===== config.mk =====
export PLATFORM = asap7
export DESIGN_NAME = pkt_framer_flat
export DESIGN_NICKNAME = d
export VERILOG_FILES = /design/src/rtl/pkt_pkg.sv /design/src/rtl/pkt_framer_if.sv /design/src/rtl/pkt_shift_reg.sv /design/src/rtl/pkt_framer.sv /design/src/flat_wrapper.sv
export SDC_FILE = /design/constraint.sdc
export NUM_CORES = 1
export LEC_CHECK = 0
export BUFFER_PORTS_ARGS = -buffer_cell BUFx2_ASAP7_75t_R
export CAP_MARGIN = 40
export CORE_MARGIN = 2
export CORE_UTILIZATION = 45
export CORNER = BC
export CTS_CLUSTER_SIZE = 24
export DETAILED_ROUTE_END_ITERATION = 8
export PLACE_DENSITY = 0.77
export SYNTH_ARGS = -nofsm -noshare
export SYNTH_HDL_FRONTEND = slang
export SYNTH_SLANG_ARGS = --single-unit

===== constraint.sdc =====
# times in ps, capacitances in fF
create_clock -name clk -period 210 [get_ports clk]
set_input_delay 10.5 -clock clk [delete_from_list [all_inputs] [get_ports clk]]
set_output_delay 10.5 -clock clk [all_outputs]
set_load 0.5 [all_outputs]

===== src/rtl/pkt_pkg.sv =====
// Shared types and constants for the packet framer and its shifter.
package pkt_pkg;

  typedef enum logic [2:0] {
    IDLE,
    PAYLOAD,
    TRAILER,
    CRC_WAIT,
    REPORT
  } state_e;

  localparam logic [7:0] SOF_BYTE_DEF = 8'h7E;
  localparam int         CRC_W        = 32;
  localparam int         PKT_DATA_W   = 320;

endpackage


===== src/rtl/pkt_framer_if.sv =====
// Framer bus: ingress byte stream, crc block request/response and verdict.
// The slave modport is the framer's view; master is the surrounding logic.
interface pkt_framer_if;
  import pkt_pkg::*;

  logic [7:0]            in_data;
  logic                  in_valid;
  logic                  in_ready;
  logic                  crc_valid;
  logic [PKT_DATA_W-1:0] crc_data;
  logic [CRC_W-1:0]      crc_result;
  logic                  crc_done;
  logic                  pkt_done;
  logic                  pkt_ok;
  logic [CRC_W-1:0]      rx_crc;
  logic [15:0]           err_cnt;

  modport slave (
    input  in_data, in_valid, crc_result, crc_done,
    output in_ready, crc_valid, crc_data, pkt_done, pkt_ok, rx_crc, err_cnt
  );

  modport master (
    output in_data, in_valid, crc_result, crc_done,
    input  in_ready, crc_valid, crc_data, pkt_done, pkt_ok, rx_crc, err_cnt
  );

endinterface


===== src/rtl/pkt_shift_reg.sv =====
// Byte-serial to parallel shifter; newest byte enters at the LSB end so the
// first byte of a full load ends up in the top byte lane.
module pkt_shift_reg #(
  parameter  int N_BYTES = 40,
  localparam int W       = N_BYTES * 8,
  localparam int CW      = $clog2(N_BYTES + 1)
) (
  input  logic          clk,
  input  logic          rst_n,
  input  logic          clr_i,
  input  logic          shift_i,
  input  logic [7:0]    byte_i,
  output logic [W-1:0]  data_o,
  output logic [CW-1:0] cnt_o
);

  logic [W-1:0]  data_q;
  logic [CW-1:0] cnt_q;

  always_ff @(posedge clk or negedge rst_n) begin
    if (!rst_n) begin
      data_q <= '0;
      cnt_q  <= '0;
    end else begin
      if (shift_i) data_q <= {data_q[W-9:0], byte_i};
      // Clear has priority so the count restarts cleanly on the final byte.
      if (clr_i)        cnt_q <= '0;
      else if (shift_i) cnt_q <= cnt_q + 1'b1;
    end
  end

  assign data_o = data_q;
  assign cnt_o  = cnt_q;

endmodule


===== src/rtl/pkt_framer.sv =====
// SOF-hunting framer: packs payload, captures CRC trailer, fires the crc block, reports verdict.
// Optional inter-byte gap timeout is compiled in with `define PKT_TIMEOUT_EN.
module pkt_framer
  import pkt_pkg::*;
#(
  parameter int         PAYLOAD_BYTES  = PKT_DATA_W / 8,
  parameter logic [7:0] SOF_BYTE       = SOF_BYTE_DEF,
  parameter int         TIMEOUT_CYCLES = 256
) (
  input logic         clk,
  input logic         rst_n,
  pkt_framer_if.slave bus
);

  localparam int CNT_W = $clog2(PAYLOAD_BYTES + 1);

  state_e             state_q, state_d;
  logic               in_ready_c, xfer;
  logic               pay_shift, pay_last, pay_clr;
  logic [CNT_W-1:0]   pay_cnt;
  logic [1:0]         trl_cnt_q;
  logic [CRC_W-1:0]   rx_crc_q, res_q;
  logic               crc_valid_q;
  logic [15:0]        err_cnt_q;
  logic               pkt_done_c, pkt_ok_c;
  logic               timeout, to_fail;

  assign in_ready_c = (state_q == IDLE) || (state_q == PAYLOAD) || (state_q == TRAILER);
  assign xfer       = bus.in_valid && in_ready_c;
  assign pay_shift  = (state_q == PAYLOAD) && xfer;
  assign pay_last   = pay_shift && (pay_cnt == CNT_W'(PAYLOAD_BYTES - 1));
  assign pay_clr    = (state_q != PAYLOAD) || pay_last;

  pkt_shift_reg #(.N_BYTES(PAYLOAD_BYTES)) u_payload (
    .clk     (clk),
    .rst_n   (rst_n),
    .clr_i   (pay_clr),
    .shift_i (pay_shift),
    .byte_i  (bus.in_data),
    .data_o  (bus.crc_data),
    .cnt_o   (pay_cnt)
  );

`ifdef PKT_TIMEOUT_EN
  localparam int GAP_W = $clog2(TIMEOUT_CYCLES + 1);
  logic [GAP_W-1:0] gap_q;
  logic             to_q, in_body;

  assign in_body = (state_q == PAYLOAD) || (state_q == TRAILER);
  assign timeout = in_body && !xfer && (gap_q == GAP_W'(TIMEOUT_CYCLES - 1));
  assign to_fail = to_q;

  always_ff @(posedge clk or negedge rst_n) begin
    if (!rst_n) begin
      gap_q <= '0;
      to_q  <= 1'b0;
    end else begin
      gap_q <= (in_body && !xfer) ? gap_q + 1'b1 : '0;
      to_q  <= timeout;
    end
  end
`else
  assign timeout = 1'b0;
  assign to_fail = 1'b0;
`endif

  always_comb begin
    state_d = state_q;
    case (state_q)
      IDLE:     if (xfer && bus.in_data == SOF_BYTE) state_d = PAYLOAD;
      PAYLOAD:  if (pay_last) state_d = TRAILER;
      TRAILER:  if (xfer && trl_cnt_q == 2'd3) state_d = CRC_WAIT;
      CRC_WAIT: if (bus.crc_done) state_d = REPORT;
      REPORT:   state_d = IDLE;
      default:  state_d = IDLE;
    endcase
    // A timed-out packet reuses the REPORT cycle to emit its failing verdict.
    if (timeout) state_d = REPORT;
  end

  assign pkt_done_c = (state_q == REPORT);
  assign pkt_ok_c   = pkt_done_c && !to_fail && (res_q == rx_crc_q);

  always_ff @(posedge clk or negedge rst_n) begin
    if (!rst_n) begin
      state_q     <= IDLE;
      trl_cnt_q   <= '0;
      rx_crc_q    <= '0;
      res_q       <= '0;
      crc_valid_q <= 1'b0;
      err_cnt_q   <= '0;
    end else begin
      state_q     <= state_d;
      crc_valid_q <= (state_q == TRAILER) && xfer && (trl_cnt_q == 2'd3);
      if ((state_q == TRAILER) && xfer) begin
        rx_crc_q  <= {rx_crc_q[CRC_W-9:0], bus.in_data};
        trl_cnt_q <= trl_cnt_q + 1'b1;
      end else if (state_q != TRAILER) begin
        trl_cnt_q <= '0;
      end
      if ((state_q == CRC_WAIT) && bus.crc_done) res_q <= bus.crc_result;
      if (pkt_done_c && !pkt_ok_c && (err_cnt_q != 16'hFFFF)) err_cnt_q <= err_cnt_q + 1'b1;
    end
  end

  assign bus.in_ready  = in_ready_c;
  assign bus.crc_valid = crc_valid_q;
  assign bus.pkt_done  = pkt_done_c;
  assign bus.pkt_ok    = pkt_ok_c;
  assign bus.rx_crc    = rx_crc_q;
  assign bus.err_cnt   = err_cnt_q;

endmodule


===== src/flat_wrapper.sv =====
// flat-port wrapper written by rule: the top's interface ports become plain ports
module pkt_framer_flat import pkt_pkg::*;
#(
  parameter int         PAYLOAD_BYTES  = PKT_DATA_W / 8,
  parameter logic [7:0] SOF_BYTE       = SOF_BYTE_DEF,
  parameter int         TIMEOUT_CYCLES = 256
)
  (clk, rst_n, bus_in_data, bus_in_valid, bus_crc_result, bus_crc_done, bus_in_ready, bus_crc_valid, bus_crc_data, bus_pkt_done, bus_pkt_ok, bus_rx_crc, bus_err_cnt);
  pkt_framer_if bus_i ();
  input logic clk;
  input logic rst_n;
  input wire logic [$bits(bus_i.in_data)-1:0] bus_in_data;
  input wire logic [$bits(bus_i.in_valid)-1:0] bus_in_valid;
  input wire logic [$bits(bus_i.crc_result)-1:0] bus_crc_result;
  input wire logic [$bits(bus_i.crc_done)-1:0] bus_crc_done;
  output wire logic [$bits(bus_i.in_ready)-1:0] bus_in_ready;
  output wire logic [$bits(bus_i.crc_valid)-1:0] bus_crc_valid;
  output wire logic [$bits(bus_i.crc_data)-1:0] bus_crc_data;
  output wire logic [$bits(bus_i.pkt_done)-1:0] bus_pkt_done;
  output wire logic [$bits(bus_i.pkt_ok)-1:0] bus_pkt_ok;
  output wire logic [$bits(bus_i.rx_crc)-1:0] bus_rx_crc;
  output wire logic [$bits(bus_i.err_cnt)-1:0] bus_err_cnt;
  assign bus_i.in_data = bus_in_data;
  assign bus_i.in_valid = bus_in_valid;
  assign bus_i.crc_result = bus_crc_result;
  assign bus_i.crc_done = bus_crc_done;
  assign bus_in_ready = bus_i.in_ready;
  assign bus_crc_valid = bus_i.crc_valid;
  assign bus_crc_data = bus_i.crc_data;
  assign bus_pkt_done = bus_i.pkt_done;
  assign bus_pkt_ok = bus_i.pkt_ok;
  assign bus_rx_crc = bus_i.rx_crc;
  assign bus_err_cnt = bus_i.err_cnt;
  pkt_framer #(.PAYLOAD_BYTES(PAYLOAD_BYTES), .SOF_BYTE(SOF_BYTE), .TIMEOUT_CYCLES(TIMEOUT_CYCLES)) u_core (.clk(clk), .rst_n(rst_n), .bus(bus_i));
endmodule

===== asap7_excerpts/config.mk =====
# Some lines of asap7/config.mk
# A value set with ?= is a default, which the design's own settings replace.
export DONT_USE_CELLS          = *x1p*_ASAP7* *xp*_ASAP7*
export DONT_USE_CELLS          += SDF* ICG*
export MIN_ROUTING_LAYER       ?= M2
export MIN_CLK_ROUTING_LAYER   ?= M4
export MAX_ROUTING_LAYER       ?= M7

===== asap7_excerpts/tech.lef =====
# Some lines of asap7/lef/asap7_tech_1x_201209.lef
LAYER M2
  TYPE ROUTING ;
  DIRECTION HORIZONTAL ;
  WIDTH 0.018 ;
  PITCH 0.045 0.036 ;
END M2
LAYER M3
  TYPE ROUTING ;
  DIRECTION VERTICAL ;
  PITCH 0.036 ;
  WIDTH 0.018 ;
END M3
LAYER M4
  TYPE ROUTING ;
  DIRECTION HORIZONTAL ;
  PITCH 0.048 ;
  WIDTH 0.024 ;
END M4
LAYER M5
  TYPE ROUTING ;
  DIRECTION VERTICAL ;
  PITCH 0.048 ;
  WIDTH 0.024 ;
END M5
LAYER M6
  TYPE ROUTING ;
  DIRECTION HORIZONTAL ;
  PITCH 0.064 ;
  WIDTH 0.032 ;
END M6
LAYER M7
  TYPE ROUTING ;
  DIRECTION VERTICAL ;
  PITCH 0.064 ;
  WIDTH 0.032 ;
  TYPE ROUTING ;
  DIRECTION VERTICAL ;
END M7
# Some lines of asap7/lef/asap7sc7p5t_28_R_1x_220121a.lef
SITE asap7sc7p5t
  CLASS CORE ;
  SIZE 0.054 BY 0.270 ;
END asap7sc7p5t

===== asap7_excerpts/setRC.tcl =====
# Some lines of asap7/setRC.tcl
# kohm/um and fF/um, for estimates until the routed wires are extracted.
set_layer_rc -layer M2 -resistance 4.62311E-02 -capacitance 1.84542E-01
set_layer_rc -layer M3 -resistance 3.63251E-02 -capacitance 1.53955E-01
set_layer_rc -layer M4 -resistance 2.03083E-02 -capacitance 1.89434E-01
set_layer_rc -layer M5 -resistance 1.93005E-02 -capacitance 1.71593E-01
set_layer_rc -layer M6 -resistance 1.18619E-02 -capacitance 1.76146E-01
set_layer_rc -layer M7 -resistance 1.25311E-02 -capacitance 1.47030E-01
set_wire_rc -signal -resistance 3.23151E-02 -capacitance 1.73323E-01
set_wire_rc -clock -resistance 5.13971E-02 -capacitance 1.44549E-01

===== asap7_excerpts/cells.lib =====
/* Excerpt of the cell library that the flow read, with its values unchanged. Cells: for some kinds
   of gate, the type with the most total area after synthesis (run 1). It also covers part of the
   worst setup path after layout (run 1). Some of that path's arcs have their delay table, in full.
   All files have the units and conditions of the first. Other cells, attributes and tables are
   omitted. */
/* asap7/lib/NLDM/asap7sc7p5t_AO_RVT_FF_nldm_211120.lib.gz */
library (asap7sc7p5t_AO_RVT_FF_nldm_211120) {
  delay_model : table_lookup;
  capacitive_load_unit (1,ff);
  leakage_power_unit : "1pW";
  time_unit : "1ps";
  voltage_unit : "1V";
  nom_temperature : 0;
  nom_voltage : 0.77;
  operating_conditions (PVT_0P77V_0C) {
    process : 1;
    temperature : 0;
    voltage : 0.77;
  }
  cell (AO21x1_ASAP7_75t_R) {
    area : 0.08748;
    leakage_power () {
      value : 82.0151;
    }
    pin (Y) {
      direction : output;
      function : "(A1 * A2) + (B)";
    }
    pin (A1) {
      direction : input;
      capacitance : 0.620008;
      rise_capacitance : 0.620008;
      fall_capacitance : 0.611597;
    }
    pin (A2) {
      direction : input;
      capacitance : 0.634173;
      rise_capacitance : 0.634173;
      fall_capacitance : 0.634001;
    }
    pin (B) {
      direction : input;
      capacitance : 0.634463;
      rise_capacitance : 0.626818;
      fall_capacitance : 0.634463;
    }
  }
}
/* asap7/lib/NLDM/asap7sc7p5t_OA_RVT_FF_nldm_211120.lib.gz */
library (asap7sc7p5t_OA_RVT_FF_nldm_211120) {
  cell (OA21x2_ASAP7_75t_R) {
    area : 0.10206;
    leakage_power () {
      value : 118.393;
    }
    pin (Y) {
      direction : output;
      function : "(A1 * B) + (A2 * B)";
    }
    pin (A1) {
      direction : input;
      capacitance : 0.618357;
      rise_capacitance : 0.61012;
      fall_capacitance : 0.618357;
    }
    pin (A2) {
      direction : input;
      capacitance : 0.64849;
      rise_capacitance : 0.64849;
      fall_capacitance : 0.648421;
    }
    pin (B) {
      direction : input;
      capacitance : 0.636321;
      rise_capacitance : 0.636321;
      fall_capacitance : 0.629252;
    }
  }
}
/* asap7/lib/NLDM/asap7sc7p5t_SIMPLE_RVT_FF_nldm_211120.lib.gz */
library (asap7sc7p5t_SIMPLE_RVT_FF_nldm_250407) {
  lu_table_template (delay_template_7x7) {
    variable_1 : input_net_transition;
    variable_2 : total_output_net_capacitance;
  }
  cell (AND4x1_ASAP7_75t_R) {
    area : 0.10206;
    pin (Y) {
      direction : output;
      function : "(A * B * C * D)";
      timing () {
        related_pin : "A";
        timing_sense : positive_unate;
        timing_type : combinational;
        cell_rise (delay_template_7x7) {
          index_1 ("5, 10, 20, 40, 80, 160, 320");
          index_2 ("0.72, 1.44, 2.88, 5.76, 11.52, 23.04, 46.08");
          values ( \
            "19.0343, 21.9196, 26.763, 35.1599, 50.6907, 81.0058, 141.408", \
            "20.1919, 23.0759, 27.9072, 36.3079, 51.8426, 82.1656, 142.56", \
            "22.7831, 25.654, 30.4707, 38.8797, 54.4157, 84.7502, 145.151", \
            "26.5672, 29.4923, 34.4487, 42.9974, 58.6001, 88.9564, 149.341", \
            "32.1184, 34.9977, 39.8546, 48.3928, 64.3509, 94.8272, 155.25", \
            "40.0788, 43.1041, 48.04, 56.4887, 72.2056, 102.867, 163.706", \
            "51.695, 55.0358, 60.1976, 68.893, 84.6204, 115.229, 175.99" \
          );
        }
      }
    }
    pin (A) {
      direction : input;
      capacitance : 0.65759;
      rise_capacitance : 0.656388;
      fall_capacitance : 0.65759;
    }
    pin (B) {
      direction : input;
      capacitance : 0.613859;
      rise_capacitance : 0.613859;
      fall_capacitance : 0.603316;
    }
    pin (C) {
      direction : input;
      capacitance : 0.612111;
      rise_capacitance : 0.612111;
      fall_capacitance : 0.600632;
    }
    pin (D) {
      direction : input;
      capacitance : 0.630056;
      rise_capacitance : 0.630056;
      fall_capacitance : 0.617848;
    }
  }
  cell (XNOR2x2_ASAP7_75t_R) {
    area : 0.16038;
    pin (Y) {
      direction : output;
      function : "(A * B) + (!A * !B)";
      timing () {
        related_pin : "B";
        timing_sense : non_unate;
        timing_type : combinational;
        cell_rise (delay_template_7x7) {
          index_1 ("5, 10, 20, 40, 80, 160, 320");
          index_2 ("1.44, 2.88, 5.76, 11.52, 23.04, 46.08, 92.16");
          values ( \
            "20.2804, 22.5535, 26.6155, 34.3538, 49.5949, 79.9903, 140.713", \
            "21.748, 24.0141, 28.081, 35.8203, 51.0566, 81.4498, 142.173", \
            "24.3823, 26.647, 30.717, 38.4573, 53.7024, 84.1071, 144.818", \
            "27.984, 30.251, 34.3231, 42.0639, 57.2969, 87.6904, 148.423", \
            "33.1852, 35.4639, 39.5367, 47.2814, 62.5536, 92.9038, 153.617", \
            "40.6356, 42.9341, 47.0218, 54.7773, 70.0252, 100.459, 161.107", \
            "51.6216, 53.9281, 58.0407, 65.8239, 81.1063, 111.496, 172.279" \
          );
        }
      }
    }
    pin (A) {
      direction : input;
      capacitance : 1.08224;
      rise_capacitance : 1.07583;
      fall_capacitance : 1.08224;
    }
    pin (B) {
      direction : input;
      capacitance : 1.01434;
      rise_capacitance : 1.01434;
      fall_capacitance : 0.918217;
    }
  }
}
/* asap7/lib/NLDM/asap7sc7p5t_SEQ_RVT_FF_nldm_220123.lib */
library (asap7sc7p5t_SEQ_RVT_FF_nldm_220123) {
  cell (DFFASRHQNx1_ASAP7_75t_R) {
    area : 0.37908;
    leakage_power () {
      value : 190.671;
    }
    pin (QN) {
      direction : output;
      function : "IQN";
    }
    pin (CLK) {
      direction : input;
      capacitance : 0.503152;
      rise_capacitance : 0.503152;
      fall_capacitance : 0.502958;
    }
    pin (D) {
      direction : input;
      capacitance : 0.623429;
      rise_capacitance : 0.623429;
      fall_capacitance : 0.620511;
    }
    pin (RESETN) {
      direction : input;
      capacitance : 0.802909;
      rise_capacitance : 0.802909;
      fall_capacitance : 0.800303;
    }
    pin (SETN) {
      direction : input;
      capacitance : 1.16446;
      rise_capacitance : 1.16211;
      fall_capacitance : 1.16446;
    }
    ff (IQN,IQNN) {
      clear : "!SETN";
      clocked_on : "CLK";
      next_state : "!D";
      preset : "!RESETN";
    }
  }
}

* Word-level counts from Yosys, hierarchy flattened
Cells that the tools add are included.
Cells by class: mux-type cells 9, eq/ne operators 15, $add $sub $neg 3, reductions and logical operators 19
Operators by type and width (number):
- 32-bit equality test | 1
- 16-bit by 1-bit adder with 16-bit output, second input constant | 1
- 16-bit != test, second input constant | 1
- 3-bit two-way mux | 4
- 6-bit two-way mux | 2
- 3-bit case mux with 4 select lines | 1
- 1-bit logical AND | 11
- 8-bit by 7-bit equality test with 1-bit output, second input constant | 1
- 6-bit by 1-bit adder with 6-bit output, second input constant | 1
- 3-bit by 2-bit equality test with 1-bit output, second input constant | 2
- 6-bit equality test, second input constant | 1
- 2-bit != test, second input constant | 3
- 2-bit two-way mux | 2
- 4-bit AND reduction | 1
- 2-bit nonzero test | 2
- 3-bit by 1-bit equality test with 1-bit output, second input constant | 1
- 3-bit equality test, second input constant | 1
- 3-bit logical NOT | 1
- 1-bit logical OR | 3
- 3-bit by 1-bit != test with 1-bit output, second input constant | 1
- 3-bit by 2-bit != test with 1-bit output, second input constant | 1
- 2-bit by 1-bit adder with 2-bit output, second input constant | 1
- 2-bit equality test, second input constant | 1
- 2-bit by 1-bit != test with 1-bit output, second input constant | 1
- 1-bit logical NOT | 1
Word-level totals: flip-flop bits (word level) 412, output and inout port bits 372

* Longest topological paths before layout
Gate-level depths: netlist (run 1).
depth in word-level cells 8, depth in mapped cells 8

* Modules after synthesis
A second synthesis (run 1) with hierarchy kept.
Unflattened totals: cells, all modules 1791, area, all modules 269.701 um^2
By module, submodules not included:
- pkt_shift_reg | instances 1, cells each 1382, area each 206.569 um^2
- pkt_framer | instances 1, cells each 409, area each 63.131 um^2

* Worst setup path after synthesis (run 1)
Ideal clock, no wire load.
path type reg-to-reg, from register u_core.rx_crc_q[23] (netlist: u_core.bus.rx_crc[23]), to register u_core.err_cnt_q[14] (netlist: u_core.bus.err_cnt[14]), path buffers 1, arrival time 201.4 ps, required time 195.4 ps, path slack -6.0 ps, setup time 14.6 ps, stages on the path, launching flop included 8, path through DFFASRHQNx1 -> XNOR2x1 -> AND4x1 -> AND5x1 -> AND4x2 -> BUFx6f -> OR5x1 -> OA21x2
On the way: cells in the longest elaborated chain, start to end 5
RTL lines:
- from (decl) | line pkt_framer.sv:22 | logic [CRC_W-1:0] rx_crc_q, res_q;
- from (signal assigned) | line pkt_framer.sv:96 | rx_crc_q <= {rx_crc_q[CRC_W-9:0], bus.in_data};
- 32-bit equality test | line pkt_framer.sv:82 | assign pkt_ok_c = pkt_done_c && !to_fail && (res_q == rx_crc_q);
- 1-bit logical AND | line pkt_framer.sv:82
- 1-bit logical NOT | line pkt_framer.sv:102 | if (pkt_done_c && !pkt_ok_c && (err_cnt_q != 16'hFFFF)) err_cnt_q <= err_cnt_q + 1'b1;
- 1-bit logical AND (2 in a row) | line pkt_framer.sv:102
- to (signal assigned) | line pkt_framer.sv:102
- to (decl) | line pkt_framer.sv:24 | logic [15:0] err_cnt_q;
Every way passes these cells. A chain may end at the register's enable or synchronous reset.

* Worst setup path after layout (run 1)
from register u_core.rx_crc_q[3] (netlist: u_core.bus.rx_crc[3]), to output bus_pkt_ok
On the way: cells in the longest elaborated chain, start to end 2
RTL lines:
- 32-bit equality test | line pkt_framer.sv:82
- 1-bit logical AND | line pkt_framer.sv:82
- to (decl) | line flat_wrapper.sv:20 | output wire logic [$bits(bus_i.pkt_ok)-1:0] bus_pkt_ok;
Every way passes these cells.

* Cells and area after synthesis (run 1), for the excerpt's cell types
Instances and area:
- DFFASRHQNx1 | number 412, area 156.181 um^2
- OA21x2 | number 338, area 34.496 um^2
- AO21x1 | number 366, area 32.018 um^2
- XNOR2x2 | number 40, area 6.415 um^2
- AND4x1 | number 11, area 1.123 um^2
- types not in the excerpt (22) | number 658, area 40.649 um^2
- all cells | number 1825, area 270.882 um^2

* Cell delays on the worst setup path of the routed design (run 1)
Loads are pin plus wire capacitance. Wire resistance can move a delay away from a plain table lookup.
Launch: path type reg-to-output, launch clock arrival 72.7 ps
Arc by arc:
- DFFASRHQNx1 | timing arc CLK->QN, transitions rise->rise, wire delay to the input 0.0 ps, slew at the input 16.1 ps, output load 2.44 fF, arc delay 47.5 ps
- XNOR2x2 | timing arc B->Y, transitions rise->rise, wire delay to the input 0.4 ps, slew at the input 25.1 ps, output load 1.00 fF, arc delay 24.6 ps
- AND4x1 | timing arc B->Y, transitions rise->rise, wire delay to the input 0.2 ps, slew at the input 7.8 ps, output load 1.48 fF, arc delay 23.8 ps
- AND4x1 | timing arc A->Y, transitions rise->rise, wire delay to the input 0.3 ps, slew at the input 15.0 ps, output load 2.02 fF, arc delay 26.2 ps
- AND4x2 | timing arc A->Y, transitions rise->rise, wire delay to the input 0.4 ps, slew at the input 18.5 ps, output load 2.58 fF, arc delay 29.7 ps
- AND2x2 | timing arc A->Y, transitions rise->rise, wire delay to the input 0.5 ps, slew at the input 15.7 ps, output load 0.85 fF, arc delay 15.6 ps
- BUFx3 | timing arc A->Y, transitions rise->rise, wire delay to the input 0.1 ps, slew at the input 6.7 ps, output load 1.05 fF, arc delay 11.7 ps
End of the path: arrival time 253.5 ps, required time 199.5 ps, path slack -54.0 ps

==> results of run 1 <==
final cells by class:
cell class | instances | area (um2) | share of cell area, %
Tap cell | 180 | 5.249 | 1.484
Tie cell | 412 | 18.02 | 5.096
Sequential cell | 412 | 156.2 | 44.17
Clock inverter | 7 | 0.8894 | 0.2515
Inverter | 382 | 16.74 | 4.734
Clock buffer | 30 | 7.829 | 2.214
Timing Repair Buffer | 748 | 59.60 | 16.86
Multi-Input combinational cell | 906 | 89.08 | 25.19
through the flow:
step	hold WS (ps)	cell area (um2)	setup TNS (ps)	util, %
2_1_floorplan	-6.404	288.9	-12.50	-
3_3_place_gp	22.25	328.1	-62.51	55.19
3_5_place_dp	20.01	328.1	-121.1	55.19
4_1_cts	0.1511	352.9	-372.4	59.37
5_1_grt	0.5704	353.6	-407.4	59.48
6_report	2.701	353.6	-345.4	59.48
path summary, 6_finish.rpt:
path	depth (start not counted)	end	slack, ps	startpoint
min in group asynchronous	6	u_core.u_payload.data_o[184]$_DFFE_PN0P_	12	rst_n
max	6	bus_pkt_ok	-54	u_core.bus.rx_crc[3]$_DFFE_PN0P_
min	6	u_core.u_payload.data_o[6]$_DFFE_PN0P_	3	bus_in_data[6]
max reg2reg	8	u_core.bus.err_cnt[0]$_DFFE_PN0P_	-28	u_core.bus.rx_crc[3]$_DFFE_PN0P_
min reg2reg	1	u_core.bus.err_cnt[15]$_DFFE_PN0P_	44	u_core.bus.err_cnt[15]$_DFFE_PN0P_
max in group asynchronous	8	u_core.bus.err_cnt[0]$_DFFE_PN0P_	90	rst_n
power groups by stage:
stage,logic [mW],registers [mW],clock network [mW]
final,8.01,5.66,2.12
after global routing,8.37,5.72,2.21
after CTS,7.98,5.67,2.13
after detailed placement,7.70,5.74,0
after global placement,7.62,5.71,0
after floorplan,5.08,5.73,0
registers in the layout (all words and copies together), names as in the netlist:
signal                   count
u_core.bus.rx_crc           32
u_core.trl_cnt_q             2
u_core.u_payload.cnt_o       6
u_core.state_q               3
u_core.bus.err_cnt          16
u_core.u_payload.data_o    320
u_core.bus.crc_valid         1
u_core.res_q                32
cell families (layout without fill, tap and decap cells):
| family | count (synthesis) | count (layout) | share of synthesized area [%] |
|---|---|---|---|
| AO/OA/AOI/OAI | 711 | 711 | 24.88 |
| buffers and inverters | 507 | 1167 | 9.559 |
| flip-flops | 412 | 412 | 57.66 |
| AND/OR/NAND/NOR | 146 | 147 | 5.006 |
| XOR/XNOR | 48 | 48 | 2.885 |
| other | 1 | 412 | 0.01615 |
what timing repair did:
| item | 4_1_cts | 5_1_grt |
|---|---|---|
| setup buffers | 11 | 6 |
| endpoints found under the setup margin | 18 | 41 |
| gates resized for setup | 8 | 4 |
| hold buffers | 205 | 0 |
| pin swaps | 20 | 16 |
| endpoints found under the hold margin | 430 | 0 |
| cloned | 1 | 0 |
cell usage in the layout (no fill, tap or decap), drive strengths merged, types with 2 or more instances in the layout:
cell / instances
OR3: 14
AND5: 2
BUF: 778
DFFASRHQN: 412
AO21: 366
AND2: 9
AND3: 24
OA21: 338
NOR2: 36
OAI21: 4
TIEHI: 412
NAND2: 29
XNOR2: 48
OR4: 13
INV: 388
AND4: 13
OR5: 6
worst reg2reg max path, stage delays in order (launching register included):
cell         delay, ps
DFFASRHQNx1         48
XNOR2x2             25
AND4x1              24
AND4x1              26
AND4x2              30
BUFx3               19
BUFx6f              15
OR3x1               13
XNOR2x2             21
routing by layer:
layer  part of all wire [%]  routed length, um  GRT usage (%)
M7                        0                  0              0
M6                        0                  0              0
M5                      4.4                334          2.721
M4                       14               1077          3.926
M3                       50               3770          22.24
M2                       31               2335          23.38
==> run metrics, run 1 <==
first-iteration detailed-routing DRC count 783; final hold vios 0; largest net degree at the start of global routing 81; Pre-antenna DRT Iters 4; violated checks negative setup slack; RSZ-0062 raised after global routing yes; Place WS -13.25 ps; # DRC 0; setup ws final -54.01 ps; Tightest Pin Transition roughly 140 ps; Slowest-stage cell, CP DFFASRHQNx1; top cells by area, synth DFFASRHQNx1, OA21x2, AO21x1, INVx1, BUFx2; cells after synthesis 1825; TritonCTS clock tree built; sequential cell area fraction in the yosys report 57.66%; root buffer cell BUFx8; Routed wire per std cell 2.443 um; worst skew pair latency 73 ps; Hold WC Path Type in -> reg; combinational power share 50.7%; via count 21.49k; Overall Power 15.79 mW; required time worst endpoint 200 ps; outcome finished, violations left; Rel. slew slack a little under three fifths; largest fanout on the critical path 2; fill count 2806; Psw 5.105 mW; post-synth top area share between 50% and 60%; via count of the first global-routing pass 19.53k; Data arrival, critical path 254 ps; DP Wirelength 5.285 mm; H-Tree Depth 1; clock skew 6.476 ps; grt ovf 0; crit path time final 264.0 ps; Reg clk slew, reported paths between 15 and 20 ps; final setup vio count 17; core area around 600 um2; Yosys Warn Count 1; I/O Buffers roughly 420; Max Freq 3788 MHz; Nets 2928; top_reg_cell synth DFFASRHQNx1; most instantiated library cell after synthesis DFFASRHQNx1; Die X 28.53 um; post-synth top area cell DFFASRHQNx1; first-pass GRT wire length 11.32 mm; Worst path most repeated cell AND4x1; non-filler cells, final 3077; critical-path cell list XNOR2x2 > AND4x1 > AND4x1 > AND4x2 > AND2x2 > BUFx3; Sw Share 32.33%; element type at the critical path start register; CTS Buf Count 22; Max clock buf depth 3; final slew viol count 0; remaining antenna violation count after routing 0; layout cell share with drive strength beyond 1 between 40% and 50%; num rows 90; die area 814.2 um2; GRT Total Usage 10.69%; # clock sinks 412; area added between synthesis and finish 30.53%; num ports between 400 and 500; gpl congestion 0.6043; CP Class reg -> out; maxcap violations 0; Mapped Area 270.9 um2; Antenna Cells 0; CP max stage delay 48 ps; proportion of power drawn by the clock network a little over an eighth; CP delay by family, top simple AND/OR/NAND/NOR gates; asr flop ratio synth 100.0%; VDD IR max 13470 uV; synth unique cells 27; Flop pwr share a little over a third; Via-to-Cell Ratio 6.984; Inst Count DP 2820; #FFs+latches synth 412; crit path capture type primary output; Final period util 125.7%; internal cell power 10.68 mW; Post-synth top cells DFFASRHQNx1, INVx1, AO21x1; starting density of the core 45.57%; Lkg Pwr 165.7 nW; pwr dens 44650 nW/um2; worst path bufs/invs 1; die height 28.53 um; Avg Cell Area, Syn between 0.1 and 0.15 um2; Detailed Route WL 7.517 mm
Power figures use the tool's default switching activity.
==> inputs of run 2 (changes only) <==
--- a/config.mk
+++ b/config.mk
@@ -12,7 +12,7 @@
 export CORNER = BC
 export CTS_CLUSTER_SIZE = 24
 export DETAILED_ROUTE_END_ITERATION = 8
-export PLACE_DENSITY = 0.77
+export PLACE_DENSITY = 0.76
 export SYNTH_ARGS = -nofsm -noshare
 export SYNTH_HDL_FRONTEND = slang
 export SYNTH_SLANG_ARGS = --single-unit
==> run 2 against run 1 <==
  * The run still ends with negative setup slack unresolved
  * Utilization decreased by 0.27 points
  * Non-clock buffer count shrank 6
  * Register-to-register slack improved by 2 ps
  * Worst hold slack got worse by 0.78 ps
  * Setup slack better by 3.3 ps
  * Via count fell by 0.67%
  * Global-route usage shrank 0.18 points
  * Clock skew grew 2.0 ps
  * Sequential share of layout area increased by 0.20 points
  * Critical path type unchanged
  * Highest routed layer unchanged
==> run metrics, run 2 (synthesized netlist as in run 1, its figures left out) <==
outcome finished, violations left; area added between synthesis and finish 29.95%; non-filler cells, final 3070; Rel. slew slack roughly a quarter; I/O Buffers 415; first-iteration detailed-routing DRC count 690; DP Wirelength 5.272 mm; WHS 1.918 ps; worst path bufs/invs 1; RR Startpoint u_core.bus.rx_crc[23]$_DFFE_PN0P_; element type at the critical path start register; Max Freq 3836 MHz; CP Launch Point u_core.bus.rx_crc[23]$_DFFE_PN0P_; RSZ-0062 raised after global routing yes; layout cell share with drive strength beyond 1 40.90%; final slew viol count 0; clock skew 8.511 ps; maxcap violations 0; CP max stage delay roughly 48 ps; Slowest-stage cell, CP DFFASRHQNx1; pwr dens 44760 nW/um2; crit path time final 260.7 ps; final setup vio count 17; crit path capture type primary output; via count about 21k; commonest non-fill, non-tap cell in the layout BUFx2; Routed wire per std cell 2.407 um; Data arrival, critical path 250 ps; final hold vios 0; max FFs per register 320; largest net degree at the start of global routing 105; root buffer cell BUFx8; most frequent cells in the layout BUFx2, DFFASRHQNx1, TIEHIx1; num rows 90; critical-path cell list XNOR2x1 > AND4x1 > AND5x1 > AND4x2 > AND2x2 > BUFx3; violated checks negative setup slack; Inst Count DP 2821; Tightest Pin Transition 238.7 ps; Nets 2921; die height roughly 29 um; Overall Power about 16 mW; worst skew pair latency about 74 ps; die area 814.2 um2; setup ws final -50.68 ps; via count of the first global-routing pass 19.23k; Final period util 124.1%; TritonCTS clock tree built; first-pass GRT wire length between 10 and 15 mm; Detailed Route WL around 7.4 mm; GRT Total Usage 10.51%; Pre-antenna DRT Iters 4; num ports between 400 and 500; largest fanout on the critical path 2; VDD IR max 12900 uV; # DRC 0; # clock sinks about 400; Antenna Cells 0; Reg clk slew, reported paths 15 ps; Hold WC Path Type in -> reg; CP delay by family, top simple AND/OR/NAND/NOR gates; Lkg Pwr 163.8 nW; Max clock buf depth 3; CTS Buf Count 22; grt ovf 0; starting density of the core 45.57%; H-Tree Depth 1; core area 594.4 um2; CP Class reg -> out; required time worst endpoint 200 ps; Via-to-Cell Ratio 6.953; Die X roughly 29 um; gpl congestion around 0.6; min-delay src bus_crc_done; remaining antenna violation count after routing 0
==> run 2: cell types whose count changed in the layout (fill, tap and decap cells not counted), moves of 2 or more <==
| cell | delta |
|---|---|
| BUFx2 | +3 |
| BUFx24 | -2 |
| BUFx6f | -7 |
| INVx4 | -2 |
==> run 2: final cells by class <==
class	count	area, um2
clock buffers	32	8.136
clock inverters	5	0.6853
fillers	2831	242.4
inverters	382	16.74
multi-input cells	905	88.97
flip-flops and latches	412	156.2
well taps	180	5.249
tie cells	412	18.02
repair buffers	742	58.03
==> run 2: repair_timing <==
| item | in CTS | in global routing |
|---|---|---|
| endpoints found under the setup margin | 18 | 18 |
| setup buffers | 5 | 1 |
| resized for setup | 6 | 5 |
| pin swaps | 4 | 1 |
| endpoints found under the hold margin | 500 | 1 |
| hold buffers | 205 | 1 |
==> run 2: through the flow <==
stage | setup TNS (ps) | worst slack [ps] | utilization [%] | area [um2]
2_1_floorplan | -12.50 | -2.130 | - | 288.9
3_3_place_gp | -64.66 | -9.495 | 55.05 | 327.2
3_5_place_dp | -110.6 | -13.16 | 55.05 | 327.2
4_1_cts | -315.2 | -53.07 | 59.14 | 351.5
5_1_grt | -482.9 | -60.32 | 59.22 | 352.0
6_report | -353.3 | -50.68 | 59.22 | 352.0
==> run 2: per-layer routing <==
layer / vias up / part of all wire, % / wire length (um) / global-route usage, %
M1: 7479 / - / - / -
M2: 11790 / 32 / 2337 / 23.03
M3: 1769 / 49 / 3616 / 21.40
M4: 308 / 15 / 1122 / 4.435
M5: 0 / 4.2 / 313 / 2.678
M6: 0 / 0 / 0 / 0
M7: - / 0 / 0 / 0
==> run 2: tightest hold or removal path, delay by kind of cell <==
family | cells | cell delay, ps
and+or+nand+nor | 2 | 28
buffers and inverters | 3 | 46
==> run 2: worst paths after layout <==
check	end	slack, ps	depth (start not counted)
setup / recovery	bus_pkt_ok	-51	6
max in group asynchronous	u_core.u_payload.data_o[105]$_DFFE_PN0P_	68	7
min in group asynchronous	u_core.u_payload.data_o[267]$_DFFE_PN0P_	15	6
setup reg to reg	u_core.bus.err_cnt[6]$_DFFE_PN0P_	-26	7
hold reg to reg	u_core.bus.crc_valid$_DFF_PN0_	44	2
hold / removal	u_core.state_q[2]$_DFFE_PN0P_	2	5
==> run 2: where the power goes <==
group | internal [mW] | switching [mW] | total [mW]
clock network | 1.10 | 1.03 | 2.13
logic | 4.47 | 3.49 | 7.96
registers | 5.12 | 0.546 | 5.66
total | 10.7 | 5.07 | 15.8
==> inputs of run 3 (changes only) <==
--- a/config.mk
+++ b/config.mk
@@ -8,11 +8,11 @@
 export BUFFER_PORTS_ARGS = -buffer_cell BUFx2_ASAP7_75t_R
 export CAP_MARGIN = 40
 export CORE_MARGIN = 2
-export CORE_UTILIZATION = 45
+export CORE_UTILIZATION = 35
 export CORNER = BC
 export CTS_CLUSTER_SIZE = 24
 export DETAILED_ROUTE_END_ITERATION = 8
-export PLACE_DENSITY = 0.76
+export PLACE_DENSITY_LB_ADDON = 0.2
 export SYNTH_ARGS = -nofsm -noshare
 export SYNTH_HDL_FRONTEND = slang
 export SYNTH_SLANG_ARGS = --single-unit
==> run 3 against run 2 <==
  * The run still ends with negative setup slack unresolved
  * Critical path type unchanged
  * Sequential share of layout area shrank 0.52 points
  * Final area up 1.2%
  * Non-clock buffer count up 17
  * Count of clock-buffer cells in the layout is 4 higher
  * Global-route usage decreased by 1.7 points
  * Critical path depth unchanged
  * Total power grew 0.28%
  * Sequential power is essentially flat
  * Largest cell class unchanged
==> run metrics, run 3 (synthesized netlist as in run 1, its figures left out) <==
gpl congestion 0.5517; Hold WC Path Type in -> reg; Final period util 124.2%; pwr dens 44350 nW/um2; starting density of the core between 30% and 40%; Via-to-Cell Ratio 6.622; area added between synthesis and finish 31.50%; Nets around 3k; root buffer cell BUFx8; GRT Total Usage 8.826%; via count 20.98k; DP Wirelength 5.560 mm; clock skew approximately 10 ps; die area 1012 um2; Reg clk slew, reported paths 15 ps; num ports roughly 420; maxcap violations 0; num rows between 100 and 150; H-Tree Depth 1; crit path capture type primary output; Max Freq 3833 MHz; post-place instance area 330.5 um2; internal cell power 10.75 mW; Tightest Pin Transition ~170 ps; # clock sinks around 410; # DRC 0; RR Startpoint u_core.bus.rx_crc[23]$_DFFE_PN0P_; RSZ-0062 raised after global routing yes; min-delay src bus_in_data[4]; TritonCTS clock tree built; element type at the critical path start register; largest fanout on the critical path 2; die height roughly 32 um; outcome finished, violations left; final setup vio count 32; fill count 3929; Max clock buf depth 3; final hold vios 0; Psw a little over 5 mW; first-iteration detailed-routing DRC count around 590; layout cell share with drive strength beyond 1 41.35%; VDD IR max around 14000 uV; max FFs per register 320; final slew viol count 0; Sw Share 31.96%; worst r2r dst u_core.bus.err_cnt[12]$_DFFE_PN0P_; first-pass GRT wire length 11.43 mm; I/O Buffers 415; proportion of power drawn by the clock network 14.1%; most frequent cells in the layout BUFx2, DFFASRHQNx1, TIEHIx1; CTS Buf Count 23; combinational power share 50.2%; r2r worst-path depth 9; largest net degree at the start of global routing 83; core area approximately 760 um2; Antenna Cells 0; Design Area, Final 356.2 um2; Detailed Route WL roughly 7.7 mm; setup ws final -50.87 ps; Rel. slew slack 46.05%; Die X 31.82 um; CP Class reg -> out; Reg2Reg Setup Slack -32 ps; Data arrival, critical path 250 ps; Lkg Pwr 166.0 nW; Routed wire per std cell 2.420 um; commonest non-fill, non-tap cell in the layout BUFx2; via count of the first global-routing pass 19.06k; remaining antenna violation count after routing 0; violated checks negative setup slack; Pre-antenna DRT Iters 4; grt ovf 0; hold-critical path depth 6; Flop pwr share 35.7%; crit path time final between 200 and 300 ps; worst skew pair latency around 80 ps; required time worst endpoint 200 ps; WHS 4.976 ps; Hold EP u_core.u_payload.data_o[4]$_DFFE_PN0P_; Place WS -14.17 ps; Overall Power ~16 mW
[run 3: cell types whose count changed in the layout (fill, tap and decap cells not counted), sizes merged]
cell / previous run / this run
BUF: 774 / 795
INV: 386 / 388
CKINVDC: 1 / 0
[run 3: cell type report]
cell class,count,area [um2],area share (%)
Multi-Input combinational cell,905,88.97,24.98
Sequential cell,412,156.2,43.84
Inverter,382,16.75,4.703
Clock buffer,36,8.631,2.423
Tap cell,256,7.465,2.096
Tie cell,412,18.02,5.059
Timing Repair Buffer,759,59.63,16.74
Clock inverter,6,0.5686,0.1596
[run 3: power groups by stage]
stage | clock network (mW) | registers, mW | logic, mW
floorplan | 0 | 5.73 | 5.08
global placement | 0 | 5.71 | 7.71
detailed placement | 0 | 5.73 | 7.74
CTS | 2.25 | 5.65 | 8.01
global route | 2.33 | 5.70 | 8.36
finish | 2.22 | 5.64 | 7.94
[run 3: worst max-delay path, stage by stage, from the launching register on]
cell and delay, ps:
DFFASRHQNx1 47, XNOR2x1 20, AND4x1 24, AND5x1 27, AND4x2 30, AND2x2 16
BUFx3 12
[run 3: metal layers]
metal  global-route usage (%)  share of wire (%)  up-vias  routed length [um]
M3                      17.84                 47     1338                3637
M2                      19.80                 36    11835                2769
M6                          0                  0        0                   0
M5                      1.957                4.2        2                 321
M1                          -                  -     7521                   -
M7                          0                  0        -                   0
M4                      3.666                 12      283                 937
[run 3: how the worst max path moves through the flow]
stage / endpoint / slack [ps] / startpoint / cells past startpoint
final: bus_pkt_ok / -51 / u_core.bus.rx_crc[23]$_DFFE_PN0P_ / 6
after global placement: u_core.bus.err_cnt[6]$_DFFE_PN0P_ / -11 / u_core.bus.rx_crc[27]$_DFFE_PN0P_ / 6
after CTS: bus_pkt_ok / -60 / u_core.res_q[23]$_DFFE_PN0P_ / 6
after floorplan: u_core.bus.err_cnt[1]$_DFFE_PN0P_ / -2 / u_core.bus.rx_crc[15]$_DFFE_PN0P_ / 7
after detailed placement: u_core.bus.err_cnt[6]$_DFFE_PN0P_ / -14 / u_core.bus.rx_crc[27]$_DFFE_PN0P_ / 6
after global routing: bus_pkt_ok / -61 / u_core.bus.rx_crc[23]$_DFFE_PN0P_ / 6
[run 3: repair_timing]
item | in CTS | in global routing
cloned | 1 | 0
setup endpoints to repair | 18 | 213
hold buffers | 209 | 0
endpoints found under the hold margin | 465 | 0
resized for setup | 11 | 3
pin swaps | 7 | 17
setup buffers | 8 | 4
[run 3: per-stage QoR]
stage	TNS [ps]	utilization, %	std cells
floorplan	-12.50	-	2236
global placement	-84.75	43.23	2905
detailed placement	-130.8	43.23	2905
CTS	-420.1	46.56	3165
global route	-601.7	46.60	3168
finish	-554.6	46.60	3168
